File: config.mk
export PLATFORM = asap7
export DESIGN_NAME = instruction_memory_loader_flat
export DESIGN_NICKNAME = d
export VERILOG_FILES = /design/src/rtl/instruction_memory_loader_if.sv /design/src/rtl/instruction_memory_loader.sv /design/src/flat_wrapper.sv
export SDC_FILE = /design/constraint.sdc
export NUM_CORES = 1
export LEC_CHECK = 0
export CAP_MARGIN = 20
export CORE_UTILIZATION = 55
export CORNER = WC
export DETAILED_ROUTE_END_ITERATION = 10
export DONT_BUFFER_PORTS = 1
export GPL_TIMING_DRIVEN = 0
export HOLD_SLACK_MARGIN = 12.0
export PLACE_DENSITY_LB_ADDON = 0.3
export SYNTH_ARGS = -nofsm -noshare
export SYNTH_HDL_FRONTEND = slang
export SYNTH_SLANG_ARGS = --single-unit
File: constraint.sdc
# times in ps, capacitances in fF
create_clock -name clock -period 412 [get_ports clock]
set_input_delay 20.6 -clock clock [delete_from_list [all_inputs] [get_ports clock]]
set_output_delay 20.6 -clock clock [all_outputs]
set_load 10 [all_outputs]
File: src/rtl/instruction_memory_loader_if.sv
// Stream-in / byte-write-out bundle for the instruction memory loader.
// The loader attaches to the slave modport, and the word source attaches to the master modport.
interface instruction_memory_loader_if #(
  parameter int ADDR_WIDTH = 9
);
  logic                  start;
  logic [31:0]           wordIn;
  logic                  wordValid;
  logic                  lastWord;
  logic                  wordReady;
  logic                  memWriteEnable;
  logic [ADDR_WIDTH-1:0] memWriteAddress;
  logic [7:0]            memWriteData;
  logic                  busy;
  logic                  done;
  logic                  overflow;
  logic [ADDR_WIDTH-2:0] wordsLoaded;

  modport master (
    output start, wordIn, wordValid, lastWord,
    input  wordReady, memWriteEnable, memWriteAddress, memWriteData,
    input  busy, done, overflow, wordsLoaded
  );

  modport slave (
    input  start, wordIn, wordValid, lastWord,
    output wordReady, memWriteEnable, memWriteAddress, memWriteData,
    output busy, done, overflow, wordsLoaded
  );
endinterface

File: src/rtl/instruction_memory_loader.sv
// Loads 32-bit instruction words into a byte-wide memory as four big-endian byte writes.
// All outputs are decoded from registered state only.
module instruction_memory_loader #(
  parameter int MEM_BYTES  = 512,
  parameter int ADDR_WIDTH = 9,
  parameter int START_ADDR = 0
) (
  input  logic                          clock,
  input  logic                          reset,
  instruction_memory_loader_if.slave    bus
);

  localparam logic [2:0] ST_IDLE   = 3'd0;
  localparam logic [2:0] ST_ACCEPT = 3'd1;
  localparam logic [2:0] ST_WRITE  = 3'd2;
  localparam logic [2:0] ST_DONE   = 3'd3;
  localparam logic [2:0] ST_ERROR  = 3'd4;

  // One extra address bit so that the address just past the end of memory stays distinguishable from 0.
  localparam logic [ADDR_WIDTH:0] START_A  = (ADDR_WIDTH+1)'(START_ADDR);
  localparam logic [ADDR_WIDTH:0] LAST_FIT = (ADDR_WIDTH+1)'(MEM_BYTES - 4);

  logic [2:0]            state_reg,    state_next;
  logic [ADDR_WIDTH:0]   addr_reg,     addr_next;
  logic [1:0]            byte_idx_reg, byte_idx_next;
  logic [31:0]           word_reg,     word_next;
  logic                  last_reg,     last_next;
  logic [ADDR_WIDTH-2:0] words_reg,    words_next;

  logic [7:0] word_bytes [4];
  logic       in_write;

  // word_bytes[0] holds the most significant byte, so byte index 0 lands at the lowest address.
  for (genvar gi = 0; gi < 4; gi++) begin : g_bytes
    assign word_bytes[gi] = word_reg[31-8*gi -: 8];
  end

  always_comb begin
    state_next    = state_reg;
    addr_next     = addr_reg;
    byte_idx_next = byte_idx_reg;
    word_next     = word_reg;
    last_next     = last_reg;
    words_next    = words_reg;
    case (state_reg)
      ST_IDLE, ST_DONE, ST_ERROR: begin
        if (bus.start) begin
          state_next = ST_ACCEPT;
          addr_next  = START_A;
          words_next = '0;
        end
      end
      ST_ACCEPT: begin
        if (bus.wordValid) begin
          if (addr_reg <= LAST_FIT) begin
            word_next     = bus.wordIn;
            last_next     = bus.lastWord;
            byte_idx_next = 2'd0;
            state_next    = ST_WRITE;
          end else begin
            state_next = ST_ERROR;
          end
        end
      end
      ST_WRITE: begin
        byte_idx_next = byte_idx_reg + 2'd1;
        if (byte_idx_reg == 2'd3) begin
          addr_next  = addr_reg + (ADDR_WIDTH+1)'(4);
          words_next = words_reg + (ADDR_WIDTH-1)'(1);
          state_next = last_reg ? ST_DONE : ST_ACCEPT;
        end
      end
      default: state_next = ST_IDLE;
    endcase
  end

  always_ff @(posedge clock) begin
    if (reset) begin
      state_reg    <= ST_IDLE;
      addr_reg     <= '0;
      byte_idx_reg <= 2'd0;
      word_reg     <= '0;
      last_reg     <= 1'b0;
      words_reg    <= '0;
    end else begin
      state_reg    <= state_next;
      addr_reg     <= addr_next;
      byte_idx_reg <= byte_idx_next;
      word_reg     <= word_next;
      last_reg     <= last_next;
      words_reg    <= words_next;
    end
  end

  assign in_write            = (state_reg == ST_WRITE);
  assign bus.wordReady       = (state_reg == ST_ACCEPT);
  assign bus.memWriteEnable  = in_write;
  assign bus.memWriteAddress = in_write
                             ? addr_reg[ADDR_WIDTH-1:0] + {{(ADDR_WIDTH-2){1'b0}}, byte_idx_reg}
                             : '0;
  assign bus.memWriteData    = in_write ? word_bytes[byte_idx_reg] : 8'h00;
  assign bus.busy            = (state_reg == ST_ACCEPT) || in_write;
  assign bus.done            = (state_reg == ST_DONE);
  assign bus.overflow        = (state_reg == ST_ERROR);
  assign bus.wordsLoaded     = words_reg;

endmodule

File: src/flat_wrapper.sv
// flat-port wrapper written by rule: the top's interface ports become plain ports
module instruction_memory_loader_flat 
#(
  parameter int MEM_BYTES  = 512,
  parameter int ADDR_WIDTH = 9,
  parameter int START_ADDR = 0
)
  (clock, reset, bus_start, bus_wordIn, bus_wordValid, bus_lastWord, bus_wordReady, bus_memWriteEnable, bus_memWriteAddress, bus_memWriteData, bus_busy, bus_done, bus_overflow, bus_wordsLoaded);
  instruction_memory_loader_if #(.ADDR_WIDTH(ADDR_WIDTH)) bus_i ();
  input  logic clock;
  input  logic reset;
  input wire logic [$bits(bus_i.start)-1:0] bus_start;
  input wire logic [$bits(bus_i.wordIn)-1:0] bus_wordIn;
  input wire logic [$bits(bus_i.wordValid)-1:0] bus_wordValid;
  input wire logic [$bits(bus_i.lastWord)-1:0] bus_lastWord;
  output wire logic [$bits(bus_i.wordReady)-1:0] bus_wordReady;
  output wire logic [$bits(bus_i.memWriteEnable)-1:0] bus_memWriteEnable;
  output wire logic [$bits(bus_i.memWriteAddress)-1:0] bus_memWriteAddress;
  output wire logic [$bits(bus_i.memWriteData)-1:0] bus_memWriteData;
  output wire logic [$bits(bus_i.busy)-1:0] bus_busy;
  output wire logic [$bits(bus_i.done)-1:0] bus_done;
  output wire logic [$bits(bus_i.overflow)-1:0] bus_overflow;
  output wire logic [$bits(bus_i.wordsLoaded)-1:0] bus_wordsLoaded;
  assign bus_i.start = bus_start;
  assign bus_i.wordIn = bus_wordIn;
  assign bus_i.wordValid = bus_wordValid;
  assign bus_i.lastWord = bus_lastWord;
  assign bus_wordReady = bus_i.wordReady;
  assign bus_memWriteEnable = bus_i.memWriteEnable;
  assign bus_memWriteAddress = bus_i.memWriteAddress;
  assign bus_memWriteData = bus_i.memWriteData;
  assign bus_busy = bus_i.busy;
  assign bus_done = bus_i.done;
  assign bus_overflow = bus_i.overflow;
  assign bus_wordsLoaded = bus_i.wordsLoaded;
  instruction_memory_loader #(.MEM_BYTES(MEM_BYTES), .ADDR_WIDTH(ADDR_WIDTH), .START_ADDR(START_ADDR)) u_core (.clock(clock), .reset(reset), .bus(bus_i));
endmodule
### Yosys cells after proc, flatten, opt, wreduce, memory -nomap -nowiden

Cells that the tools add are included.

| storage, ports and cells | value |
|---|---|
| flip-flop bits (word level) | 56 |
| input port bits | 37 |
| output and inout bits | 30 |
| logic and storage cells | 51 |

| operators by class | value |
|---|---|
| add/subtract/negate cells | 4 |
| magnitude comparators | 2 |
| eq/ne operators | 9 |
| muxes and demuxes | 20 |
| bitwise logic cells | 1 |
| reductions and logical operators | 9 |

Operator list:

| cell | number |
|---|---|
| two-way mux 8 bit | 5 |
| two-way mux 10 bit | 2 |
| one-hot mux 10 bit (2 select lines) | 1 |
| binary-select mux 8 bit (select 2 bit) | 1 |
| one-hot mux 8 bit (2 select lines) | 1 |
| two-way mux 3 bit | 4 |
| AND reduction 3 bit | 4 |
| adder 10 x 3 -> 10 bit, second input constant | 1 |
| less-or-equal comparator 10 x 9 -> 1 bit, second input constant | 1 |
| adder 9 x 2 -> 9 bit | 1 |
| two-way mux 9 bit | 1 |
| one-hot mux 3 bit (3 select lines) | 1 |
| adder 8 x 1 -> 8 bit, second input constant | 1 |
| == test 3 x 2 -> 1 bit, second input constant | 2 |
| two-way mux 2 bit | 3 |
| inequality test 2 bit, second input constant | 3 |
| one-hot mux 2 bit (2 select lines) | 1 |
| nonzero test 2 bit | 2 |
| == test 3 x 1 -> 1 bit, second input constant | 1 |
| == test 3 bit, second input constant | 1 |
| >= comparator 3 bit, second input constant | 1 |
| zero test 3 bit | 1 |
| inverter 2 -> 3 bit | 1 |
| OR reduction 3 bit | 1 |
| other kinds (4) | 4 |

### Longest topological paths before layout

Gate-level depths: netlist of run 1.

| depth | value |
|---|---|
| depth in word-level cells | 5 |
| gate-level depth with buffers | 8 |
| depth with buffers taken out | 7 |

### Worst setup path after synthesis of run 1

OpenSTA, ideal clock, no wires.

| timing | value |
|---|---|
| kind | register -> register |
| start | register u_core.state_reg[0] |
| end | register u_core.byte_idx_reg[1] |
| library setup time | 8.2 ps |
| arrival time | 407.0 ps |
| data required time | 403.8 ps |
| setup slack | -3.2 ps |
| cell stages (with the launch flop) | 9 |
| buffers on the path | 3 |
| period minus slack after synthesis | 415.2 ps |
| path through | DFFHQNx1 INVx2 AND3x1 BUFx6f NAND3x2 BUFx6f AO21x1 OA211x2 BUFx3 |

| on the way | value |
|---|---|
| longest elaborated chain between the ends | 3 |
| elaborated cells on any way between the ends | 7 |
| classes of those cells | eq/ne (4); mux (1); reduce/logical (2) |

Ends and longest elaborated chain:

| element | line | text |
|---|---|---|
| from (decl) | instruction_memory_loader.sv:23 | `logic [2:0] state_reg, state_next;` |
| from (signal assigned) | instruction_memory_loader.sv:86 | `state_reg <= state_next;` |
| == test 3 x 1 -> 1 bit (*) | - |  |
| via bus_wordReady | flat_wrapper.sv:16 | `output wire logic [$bits(bus_i.wordReady)-1:0] bus_wordReady;` |
| inequality test 2 x 1 -> 1 bit (no line) (tied with other cells) | - |  |
| AND reduction 3 bit (no line) | - |  |
| to (signal assigned) | instruction_memory_loader.sv:88 | `byte_idx_reg <= byte_idx_next;` |
| to (decl) | instruction_memory_loader.sv:25 | `logic [1:0] byte_idx_reg, byte_idx_next;` |

Mark *: on every way through the listed nets, which the timed path passes. The rest lies on a longest branch.
A chain may end at the register's enable or synchronous reset.

### Final worst setup path of run 1

| timing | value |
|---|---|
| start | register u_core.byte_idx_reg[0] |
| end | output bus_memWriteData[4] |

| on the way | value |
|---|---|
| longest elaborated chain between the ends | 5 |

Ends and longest elaborated chain:

| element | line | text |
|---|---|---|
| inverter 2 -> 3 bit (implied by the code) | instruction_memory_loader.sv:101 | `assign bus.memWriteData = in_write ? word_bytes[byte_idx_reg] : 8'h00;` |
| binary-select mux 8 bit (select 2 bit) | instruction_memory_loader.sv:101 |  |
| two-way mux 8 bit (implied by the code) (2 in a row) | instruction_memory_loader.sv:101 |  |
| two-way mux 8 bit | instruction_memory_loader.sv:101 |  |
| to (decl) | flat_wrapper.sv:19 | `output wire logic [$bits(bus_i.memWriteData)-1:0] bus_memWriteData;` |

No other way between the ends. The select of a mux whose other input is x is not followed.

==> reports/metrics.cfg, run 1 <==
[placed_design]
globalplace.congestion=0.5732
port_buffers=0
place_hpwl_um=627.7
dp_cells=421

[synth]
synthCells=357
synth-seq-area-share_pct=35.88
ys_warn_count=1
synth_area_um2=43.89
avgSynthCellArea_um2=0.1229
yosys_register_bits=54
synthesis.nets=394
ys_types=29

[timing]
clock.fmax_ghz=2.354
worst_slack_ps=-12.84
fin_skew_ps=11.60
hold_viol=0
period_share_pct=103.1
worst_pin_slew_ps=181.9
grt_setup_unrepaired=yes
relSlewSlack_pct=43.17
slew_violations=0
finalCriticalPeriod_ps=424.8
hold_ws_ps=18.39
setup_violations=12

[clock_tree]
clockBufferDepth=2
cts_sinks=54
h-tree-depth=2
cts_buffers=5
path_clk_slew_ps=77
insertion_delay_ps=90
cts_tree=done
cts_root_buffer=BUFx2

[worst_setup_path]
critPathKind=reg2out
cp-start-kind=flip-flop
worstPathMaxFanout=5
critPathRequiredTime_ps=391
end_kind=primary output
regToRegSetupSlack_ps=-7
cp.arrival_ps=404

[cells_and_area]
fin_nets=513
layout-drive-gt1-share_pct=61.84
largest_reg_flops=32
register_area_um2=15.75
num-fill-cells=352
n_antenna_cell=0
multiInputGateArea_um2=22.50
instances_no_fill=541
syn2layout_area_growth_pct=31.56

[drt]
via_count=3683
final_antenna_net_count=0
dr.pass1.iters=4
viasPerCell=6.808
wl_um=1078
wl_per_cell_um=1.993
drc=0
wl_m2_um=385
drtIter0Drc=117
dr_wl_m3_um=526
wl_m4_um=114

[power_and_ir_drop]
cellPowerDensity_nw_per_um2=4784
cellLeakagePower_uw=0.8480
ir_drop_mv=2.243
power.total_uw=276.2

[global_route]
grt_pass1_vias=3351
grt_usage_pct=9.980
grt_overflow=0
grt_first_pass_wirelength_um=1551
grt_max_degree=17

[floorplanning]
die_h_um=10.93
io_pins=67
coreArea_um2=76.52
die_x_um=10.93
dieArea_um2=119.5
initial_core_util_pct=57.36
fp-row-count=32

[run_status]
outcome=complete, but fails checks
failed_checks=negative setup slack

[hold_path]
min_path_type=in2reg

[job]
cap_violations=0

[metrics by stage]
step / worst slack, ps / TNS, ps / instance area, um^2 / util (%)
finish: -12.84 / -94.76 / 57.74 / 75.46
global route: -24.73 / -234.5 / 57.74 / 75.46
CTS: -11.20 / -149.5 / 55.96 / 73.13
detailed placement: -31.83 / -1088 / 45.75 / 59.79
global placement: -30.50 / -935.9 / 45.75 / 59.79
floorplan: -2.989 / -9.847 / 43.89 / -
[cell usage in the layout (no fill, tap or decap), types with 2 or more instances in the layout]
cell / Yosys / routed
INVx3: 1 / 2
INVx1: 31 / 29
AND3x1: 10 / 9
BUFx12f: 0 / 3
BUFx4f: 0 / 3
NAND2x1: 53 / 45
OAI21x1: 10 / 10
BUFx2: 37 / 144
OA21x2: 10 / 10
NAND2x2: 1 / 9
INVx2: 2 / 4
BUFx3: 21 / 13
AOI21x1: 2 / 2
AO21x1: 10 / 10
NOR2x2: 1 / 7
DFFHQNx1: 54 / 54
OR3x1: 9 / 9
NAND3x2: 1 / 2
OA211x2: 58 / 58
BUFx6f: 7 / 19
AND2x4: 0 / 4
OR4x1: 4 / 4
AND2x2: 9 / 5
OR2x2: 6 / 5
NOR2x1: 12 / 6
[critical path: stages, from the launching register on]
cell and delay (ps):
DFFHQNx1 107, BUFx6f 39, BUFx12f 28, NAND2x1 12, OA211x2 58, OA21x2 67
[report_power, final]
part | switching, uW | leakage [uW] | internal [uW]
clock | 39.0 | 0.0166 | 31.7
combinational | 31.6 | 0.691 | 38.1
sequential | 4.92 | 0.140 | 130
total | 75.5 | 0.848 | 200
[layout make-up]
cell class	instances	share of cell area, %
multi-input cells	205	38.96
clock inverters	1	0.1263
well taps	64	3.232
inverters	34	2.727
repair buffers	147	20.08
plain buffers	29	6.086
clock buffers	7	1.515
flip-flops and latches	54	27.27
[logic make-up after synthesis]
| group | synth area share (%) |
|---|---|
| compound gates | 24.45 |
| buf+inv | 16.18 |
| simple gates | 23.49 |
| flops | 35.88 |
[per-layer routing]
layer  vias to the layer above  global-route usage (%)  part of all wire (%)
M7                           -                       0                     0
M3                         269                   19.95                    49
M6                           0                       0                     0
M1                        1402                       -                     -
M4                          57                   3.024                    11
M2                        1955                   22.28                    36
M5                           0                   3.313                   4.6
[cells in the mapped netlist (all sizes together)]
library cell	count	area, um^2
NOR2	13	1.196
NAND3	1	0.2916
INV	34	1.545
DFFHQN	54	15.75
AO31	1	0.2333
OA211	58	6.765
OR2	6	0.5249
AO32	1	0.1166
OAI21	10	1.166
OA21	10	1.021
BUF	65	5.555
NOR3	2	0.4520
AOI21	2	0.2333
AND2	9	0.7873
AO21	10	0.8748
AOI211	1	0.1750
AND3	10	0.8748
NAND2	54	4.782
OA33	1	0.1458
OR4	4	0.4082
OR3	9	0.7873
AND4	2	0.2041
[repair_timing]
action / in CTS / in global routing
gates cloned: 5 / 4
hold endpoints to repair: 40 / 27
pin swaps: 11 / 37
hold buffers: 83 / 29
resized for setup: 48 / 26
setup buffers: 20 / 7
setup endpoints to repair: 64 / 63
[path summary, 6_finish.rpt]
path                                                               end                              startpoint  depth (start not counted)
worst max-delay path                               bus_memWriteData[4]     u_core.byte_idx_reg[0]$_SDFFE_PP0P_                          5
worst min-delay path                u_core.word_bytes[27]$_SDFFE_PP0P_                          bus_wordIn[27]                          4
worst max register to register  u_core.bus.wordsLoaded[1]$_SDFFE_PP0P_        u_core.state_reg[1]$_SDFFE_PP0P_                          9
worst min register to register  u_core.bus.wordsLoaded[7]$_SDFFE_PP0P_  u_core.bus.wordsLoaded[7]$_SDFFE_PP0P_                          2
No activity file was read; power rests on OpenSTA's default activity.
==> run 2, diff against run 1 <==
- CELL_PAD_IN_SITES_DETAIL_PLACEMENT: default -> 0
- CELL_PAD_IN_SITES_GLOBAL_PLACEMENT: default -> 1
- CORE_UTILIZATION: 55 -> 44
- PLACE_DENSITY_LB_ADDON: 0.3 -> 0.1
==> run 2 against run 1 <==
Compared with the run above:
- the run still ends with negative setup slack unresolved
- non-clock buffer count shrank 11
- combinational power down 3.0%
- critical path type is now reg2reg
- power decreased by 4.9%
- global-route usage decreased by 1.6 points
- count of clock-buffer cells in the layout grew 1
- core utilization fell by 17 points
- sequential cell count unchanged
- hold slack worse by 0.68 ps
- first-iteration DRC count is 0.85% higher
- worst setup slack improved by 4.2 ps
- maximum frequency rose by 0.99%
- sequential share of layout area rose by 0.50 points
==> reports/metrics.cfg, run 2 (synthesized netlist as in run 1, its figures left out) <==
[run_status]
outcome=complete, but fails checks
failed_checks=negative setup slack

[placed_design]
place_hpwl_um=666.8  ; +6.2%
dp_cells=429  ; +1.9%
port_buffers=0  ; unchanged
globalplace.congestion=0.5087  ; -11%

[worst_setup_path]
crit_path_top_delay_cell=DFFHQNx1
crit_top_cell=BUFx3
cp.arrival_ps=498  ; +94 ps
max_stage_delay_ps=114  ; +7 ps
path_cells=BUFx3 -> NOR2x2 -> AND4x1 -> BUFx6f -> OR3x1 -> BUFx3 -> AO31x2 -> AND3x1
worstPathMaxFanout=5  ; unchanged
critPathRequiredTime_ps=490  ; +98 ps
critPathKind=reg2reg
cp-start-kind=flip-flop
end_kind=flip-flop

[floorplanning]
die_x_um=11.99  ; +9.7%
io_pins=67  ; unchanged
die_h_um=11.99  ; +9.7%
coreArea_um2=96.58  ; +26%
initial_core_util_pct=45.44  ; -12 points
fp-row-count=36  ; +13%
dieArea_um2=143.7  ; +20%

[power_and_ir_drop]
cellPowerDensity_nw_per_um2=4635  ; -3.1%
cellLeakagePower_uw=0.8132  ; -4.1%
ir_drop_mv=1.697  ; -24%

[clock_tree]
cts_sinks=54  ; unchanged
path_clk_slew_ps=76  ; about the same
cts_buffers=5  ; unchanged
clockBufferDepth=2  ; unchanged
cts_root_buffer=BUFx2
h-tree-depth=2  ; unchanged
cts_tree=done
insertion_delay_ps=91  ; about the same

[cells_and_area]
syn2layout_area_growth_pct=29.20
largest_reg_flops=32  ; unchanged
utilization_pct=58.71  ; -17 points
fin_nets=502  ; -2.1%
instances_no_fill=538  ; -0.55%
final_common_cell=BUFx2
n_antenna_cell=0  ; unchanged
layout-drive-gt1-share_pct=60.52  ; -1.3 points
num-fill-cells=536  ; +52%
mostFrequentLayoutCells=130 x BUFx2, 58 x OA211x2, 54 x DFFHQNx1, 45 x NAND2x1, 30 x INVx1

[timing]
grt_setup_unrepaired=yes
relSlewSlack_pct=44.51  ; +1.3 points
period_share_pct=102.1  ; -1.0 points
fin_skew_ps=9.636  ; -1.967 ps
slew_violations=0  ; unchanged
finalCriticalPeriod_ps=420.7  ; -4.165 ps
clock.fmax_ghz=2.377  ; +0.99%
hold_viol=0  ; unchanged
worst_slack_ps=-8.675  ; +4.165 ps
setup_violations=9  ; -3
worst_pin_slew_ps=177.6  ; -4.271 ps

[drt]
wl_per_cell_um=1.968  ; -1.2%
final_antenna_net_count=0  ; unchanged
wl_um=1059  ; -1.8%
drtIter0Drc=118  ; +0.85%
viasPerCell=6.401  ; -6.0%
drc=0  ; unchanged
dr.pass1.iters=4  ; unchanged
via_count=3444  ; -6.5%

[global_route]
grt_first_pass_wirelength_um=1576  ; +1.6%
grt_overflow=0  ; unchanged
grt_pass1_vias=3348  ; -0.090%
grt_max_degree=16  ; -1
grt_usage_pct=8.353  ; -1.6 points

[hold_path]
min_path_type=in2reg

[job]
cap_violations=0  ; unchanged

-- run 2: final timing paths --
check                                         startpoint                                     end  slack, ps  depth (start not counted)
setup / recovery     u_core.byte_idx_reg[1]$_SDFFE_PP0P_         u_core.addr_reg[9]$_SDFFE_PP0P_         -9                          8
hold / removal                              bus_lastWord            u_core.last_reg$_SDFFE_PP0P_         18                          4
setup reg to reg     u_core.byte_idx_reg[1]$_SDFFE_PP0P_         u_core.addr_reg[9]$_SDFFE_PP0P_         -9                          8
hold reg to reg   u_core.bus.wordsLoaded[7]$_SDFFE_PP0P_  u_core.bus.wordsLoaded[7]$_SDFFE_PP0P_        102                          2
-- run 2: stage by stage --
step | TNS [ps] | hold WS [ps] | power [uW] | worst slack [ps] | area [um^2]
after global routing | -211.6 | 12.33 | 269.8 | -20.73 | 56.70
after floorplan | -9.847 | 39.57 | 182.2 | -2.989 | 43.89
after detailed placement | -1085 | 41.61 | 187.1 | -30.07 | 45.99
after CTS | -89.87 | 15.74 | 258.7 | -6.492 | 54.95
final | -33.62 | 17.71 | 262.8 | -8.675 | 56.70
after global placement | -1146 | 41.65 | 187.1 | -33.25 | 45.99
-- run 2: area by class of cell --
class | instances | area [um^2] | area share (%)
multi-input combinational | 205 | 22.48 | 39.65
sequential | 54 | 15.75 | 27.77
timing repair buffer | 138 | 10.88 | 19.18
buffer | 27 | 3.222 | 5.683
tap | 72 | 2.100 | 3.703
inverter | 34 | 1.560 | 2.751
clock buffer | 8 | 0.7144 | 1.260
-- run 2: layer usage --
layer	vias up	routed length [um]	global-route usage, %
M3	155	525	17.19
M7	-	0	0
M6	0	0	0
M4	38	71	2.607
M2	1872	411	17.80
M1	1379	-	-
M5	0	51	3.002
-- run 2: timing repair --
action	in CTS	in global routing
gates resized for setup	34	29
setup buffers	19	5
pin swaps	17	31
cloned	4	5
setup endpoints to repair	67	56
endpoints found under the hold margin	38	25
hold buffers	81	25
-- run 2: power breakdown --
group	switching, uW	internal, uW
Clock	39.3	20.1
Sequential	4.92	130
Combinational	30.5	37.2
Total	74.6	187
-- run 2: critical path: cells and delay by family, from the launching register on --
kind	cells	cell delay (ps)
flip-flops	1	114
AO/OA/AOI/OAI	1	29
AND/OR/NAND/NOR	4	148
buffers and inverters	3	115
==> run 3, diff against run 2 <==
--- a/config.mk
+++ b/config.mk
@@ -8,5 +8,6 @@
 export CAP_MARGIN = 20
-export CELL_PAD_IN_SITES_DETAIL_PLACEMENT = 0
-export CELL_PAD_IN_SITES_GLOBAL_PLACEMENT = 1
-export CORE_UTILIZATION = 44
+export CELL_PAD_IN_SITES_DETAIL_PLACEMENT = 2
+export CELL_PAD_IN_SITES_GLOBAL_PLACEMENT = 2
+export CORE_MARGIN = 2
+export CORE_UTILIZATION = 36
 export CORNER = WC
--- a/constraint.sdc
+++ b/constraint.sdc
@@ -4,2 +4,2 @@
 set_output_delay 20.6 -clock clock [all_outputs]
-set_load 10 [all_outputs]
+set_load 2 [all_outputs]
==> run 3 against run 2 <==
Compared with the run above:
- critical path type is now reg2out
- via count shrank 2.3%
- count of clock-buffer cells in the layout shrank 2
- the run now ends clean
- cell area shrank 4.4%
- maximum frequency grew 5.3%
- clock skew shrank 2.7 ps
- worst setup slack gained 21 ps
- largest cell class unchanged
- clock power grew 2%
- sequential share of layout area grew 1.3 points
==> reports/metrics.cfg, run 3 (synthesized netlist as in run 1, its figures left out) <==
[worst_setup_path]
worstPathMaxFanout=10  ; +5
critPathRequiredTime_ps=391  ; -98 ps
cp.arrival_ps=379  ; -119 ps
crit_path_top_delay_cell=DFFHQNx1
path_cells=BUFx2 -> OA211x2 -> OA21x2
end_kind=primary output
critPathKind=reg2out
cp-start-kind=flip-flop
max_stage_delay_ps=118  ; +4 ps

[timing]
finalCriticalPeriod_ps=399.5  ; -21.18 ps
period_share_pct=96.96  ; -5.1 points
fin_skew_ps=6.889  ; -2.747 ps
grt_setup_unrepaired=yes
worst_pin_slew_ps=101.2  ; -76.33 ps
hold_viol=0  ; unchanged
clock.fmax_ghz=2.503  ; +5.3%
slew_violations=0  ; unchanged
setup_violations=0  ; -9
relSlewSlack_pct=68.36  ; +24 points

[drt]
final_antenna_net_count=0  ; unchanged
viasPerCell=6.280  ; -1.9%
wl_um=1173  ; +11%
drc=0  ; unchanged
dr.pass1.iters=3  ; -1
wl_per_cell_um=2.188  ; +11%
via_count=3366  ; -2.3%
drtIter0Drc=47  ; -60%

[cells_and_area]
largest_reg_flops=32  ; unchanged
n_antenna_cell=0  ; unchanged
fin_nets=493  ; -1.8%
mostFrequentLayoutCells=116 x BUFx2, 58 x OA211x2, 54 x DFFHQNx1, 53 x NAND2x1, 31 x INVx1
layout-drive-gt1-share_pct=56.14  ; -4.4 points
instances_no_fill=536  ; -0.37%
final_common_cell=BUFx2
utilization_pct=45.78  ; -13 points
syn2layout_area_growth_pct=23.49

[power_and_ir_drop]
cellPowerDensity_nw_per_um2=4681  ; +1.0%
ir_drop_mv=1.812  ; +6.8%
cellLeakagePower_uw=0.7851  ; -3.5%

[global_route]
grt_first_pass_wirelength_um=1808  ; +15%
grt_pass1_vias=3408  ; +1.8%
grt_usage_pct=6.203  ; -2.2 points
grt_max_degree=16  ; unchanged
grt_overflow=0  ; unchanged

[floorplanning]
io_pins=67  ; unchanged
coreArea_um2=118.4  ; +23%
die_x_um=15.04  ; +25%
dieArea_um2=226.2  ; +57%
initial_core_util_pct=37.07  ; -8.4 points
fp-row-count=40  ; +11%
die_h_um=15.04  ; +25%

[clock_tree]
cts_tree=done
cts_buffers=5  ; unchanged
insertion_delay_ps=87  ; -4 ps
cts_sinks=54  ; unchanged
path_clk_slew_ps=45  ; -31 ps
cts_root_buffer=BUFx4
h-tree-depth=2  ; unchanged
clockBufferDepth=2  ; unchanged

[placed_design]
place_hpwl_um=821.4  ; +23%
port_buffers=0  ; unchanged
dp_cells=437  ; +1.9%
globalplace.congestion=0.5200  ; +2.2%

[run_status]
outcome=complete, no violations

[hold_path]
min_path_type=in2reg

[job]
cap_violations=0  ; unchanged

[run 3: cell count changes in the layout (fill, tap and decap cells not counted), moves of 6 or more]
| cell | delta |
|---|---|
| NAND2x1 | +8 |
| BUFx2 | -14 |
| NOR2x2 | -6 |
| BUFx3 | +10 |
| NOR2x1 | +6 |
| NAND2x2 | -8 |
[run 3: layout make-up]
cell class	instances	area (um^2)
Buffer	65	5.847
Sequential cell	54	15.75
Multi-Input combinational cell	204	21.04
Tap cell	80	2.333
Inverter	34	1.545
Clock inverter	1	0.07290
Timing Repair Buffer	92	6.984
Clock buffer	6	0.6269
Fill cell	834	64.20
[run 3: final timing paths]
| path | startpoint | slack, ps | cells after the start | end |
|---|---|---|---|---|
| setup reg to reg | u_core.state_reg[0]$_SDFFE_PP0P_ | 14 | 7 | u_core.bus.wordsLoaded[1]$_SDFFE_PP0P_ |
| hold reg to reg | u_core.bus.wordsLoaded[7]$_SDFFE_PP0P_ | 104 | 2 | u_core.bus.wordsLoaded[7]$_SDFFE_PP0P_ |
| setup / recovery | u_core.byte_idx_reg[1]$_SDFFE_PP0P_ | 13 | 3 | bus_memWriteData[4] |
| hold / removal | bus_wordValid | 21 | 3 | u_core.state_reg[1]$_SDFFE_PP0P_ |
[run 3: metrics by stage]
step	cell area (um^2)	total power [uW]	setup TNS (ps)	hold WS, ps	setup slack [ps]
floorplan	43.89	179.0	0	39.57	9.901
global placement	46.22	184.7	-595.7	41.59	-24.03
detailed placement	46.22	185.0	-642.8	41.56	-26.24
CTS	53.41	254.3	0	15.34	4.520
global route	54.19	261.9	-2.443	24.04	-1.075
finish	54.19	253.7	0	21.40	12.51
[run 3: timing repair]
action,in CTS,in global routing
pin swaps,2,1
hold endpoints to repair,38,0
resized for setup,5,10
gates cloned,1,1
hold buffers,74,0
setup buffers,11,5
setup endpoints to repair,58,48
[run 3: where the power goes]
group / total [uW] / internal (uW) / switching (uW)
clock: 60.4 / 21.6 / 38.8
sequential: 134 / 130 / 4.38
combinational: 59.0 / 33.0 / 25.3
[run 3: routing by layer]
| metal | vias to the layer above | global-route usage (%) | wire [um] | share of wire (%) |
|---|---|---|---|---|
| M1 | 1359 | - | - | - |
| M2 | 1842 | 12.63 | 460 | 39 |
| M3 | 119 | 12.93 | 579 | 49 |
| M4 | 46 | 2.378 | 77 | 6.6 |
| M5 | 0 | 2.150 | 56 | 4.8 |
| M6 | 0 | 0 | 0 | 0 |
| M7 | - | 0 | 0 | 0 |
[run 3: worst max-delay path: cells and delay by family, from the launching register on]
family	cells	cell delay, ps
buf+inv	1	64
compound gates	2	109
flops	1	118
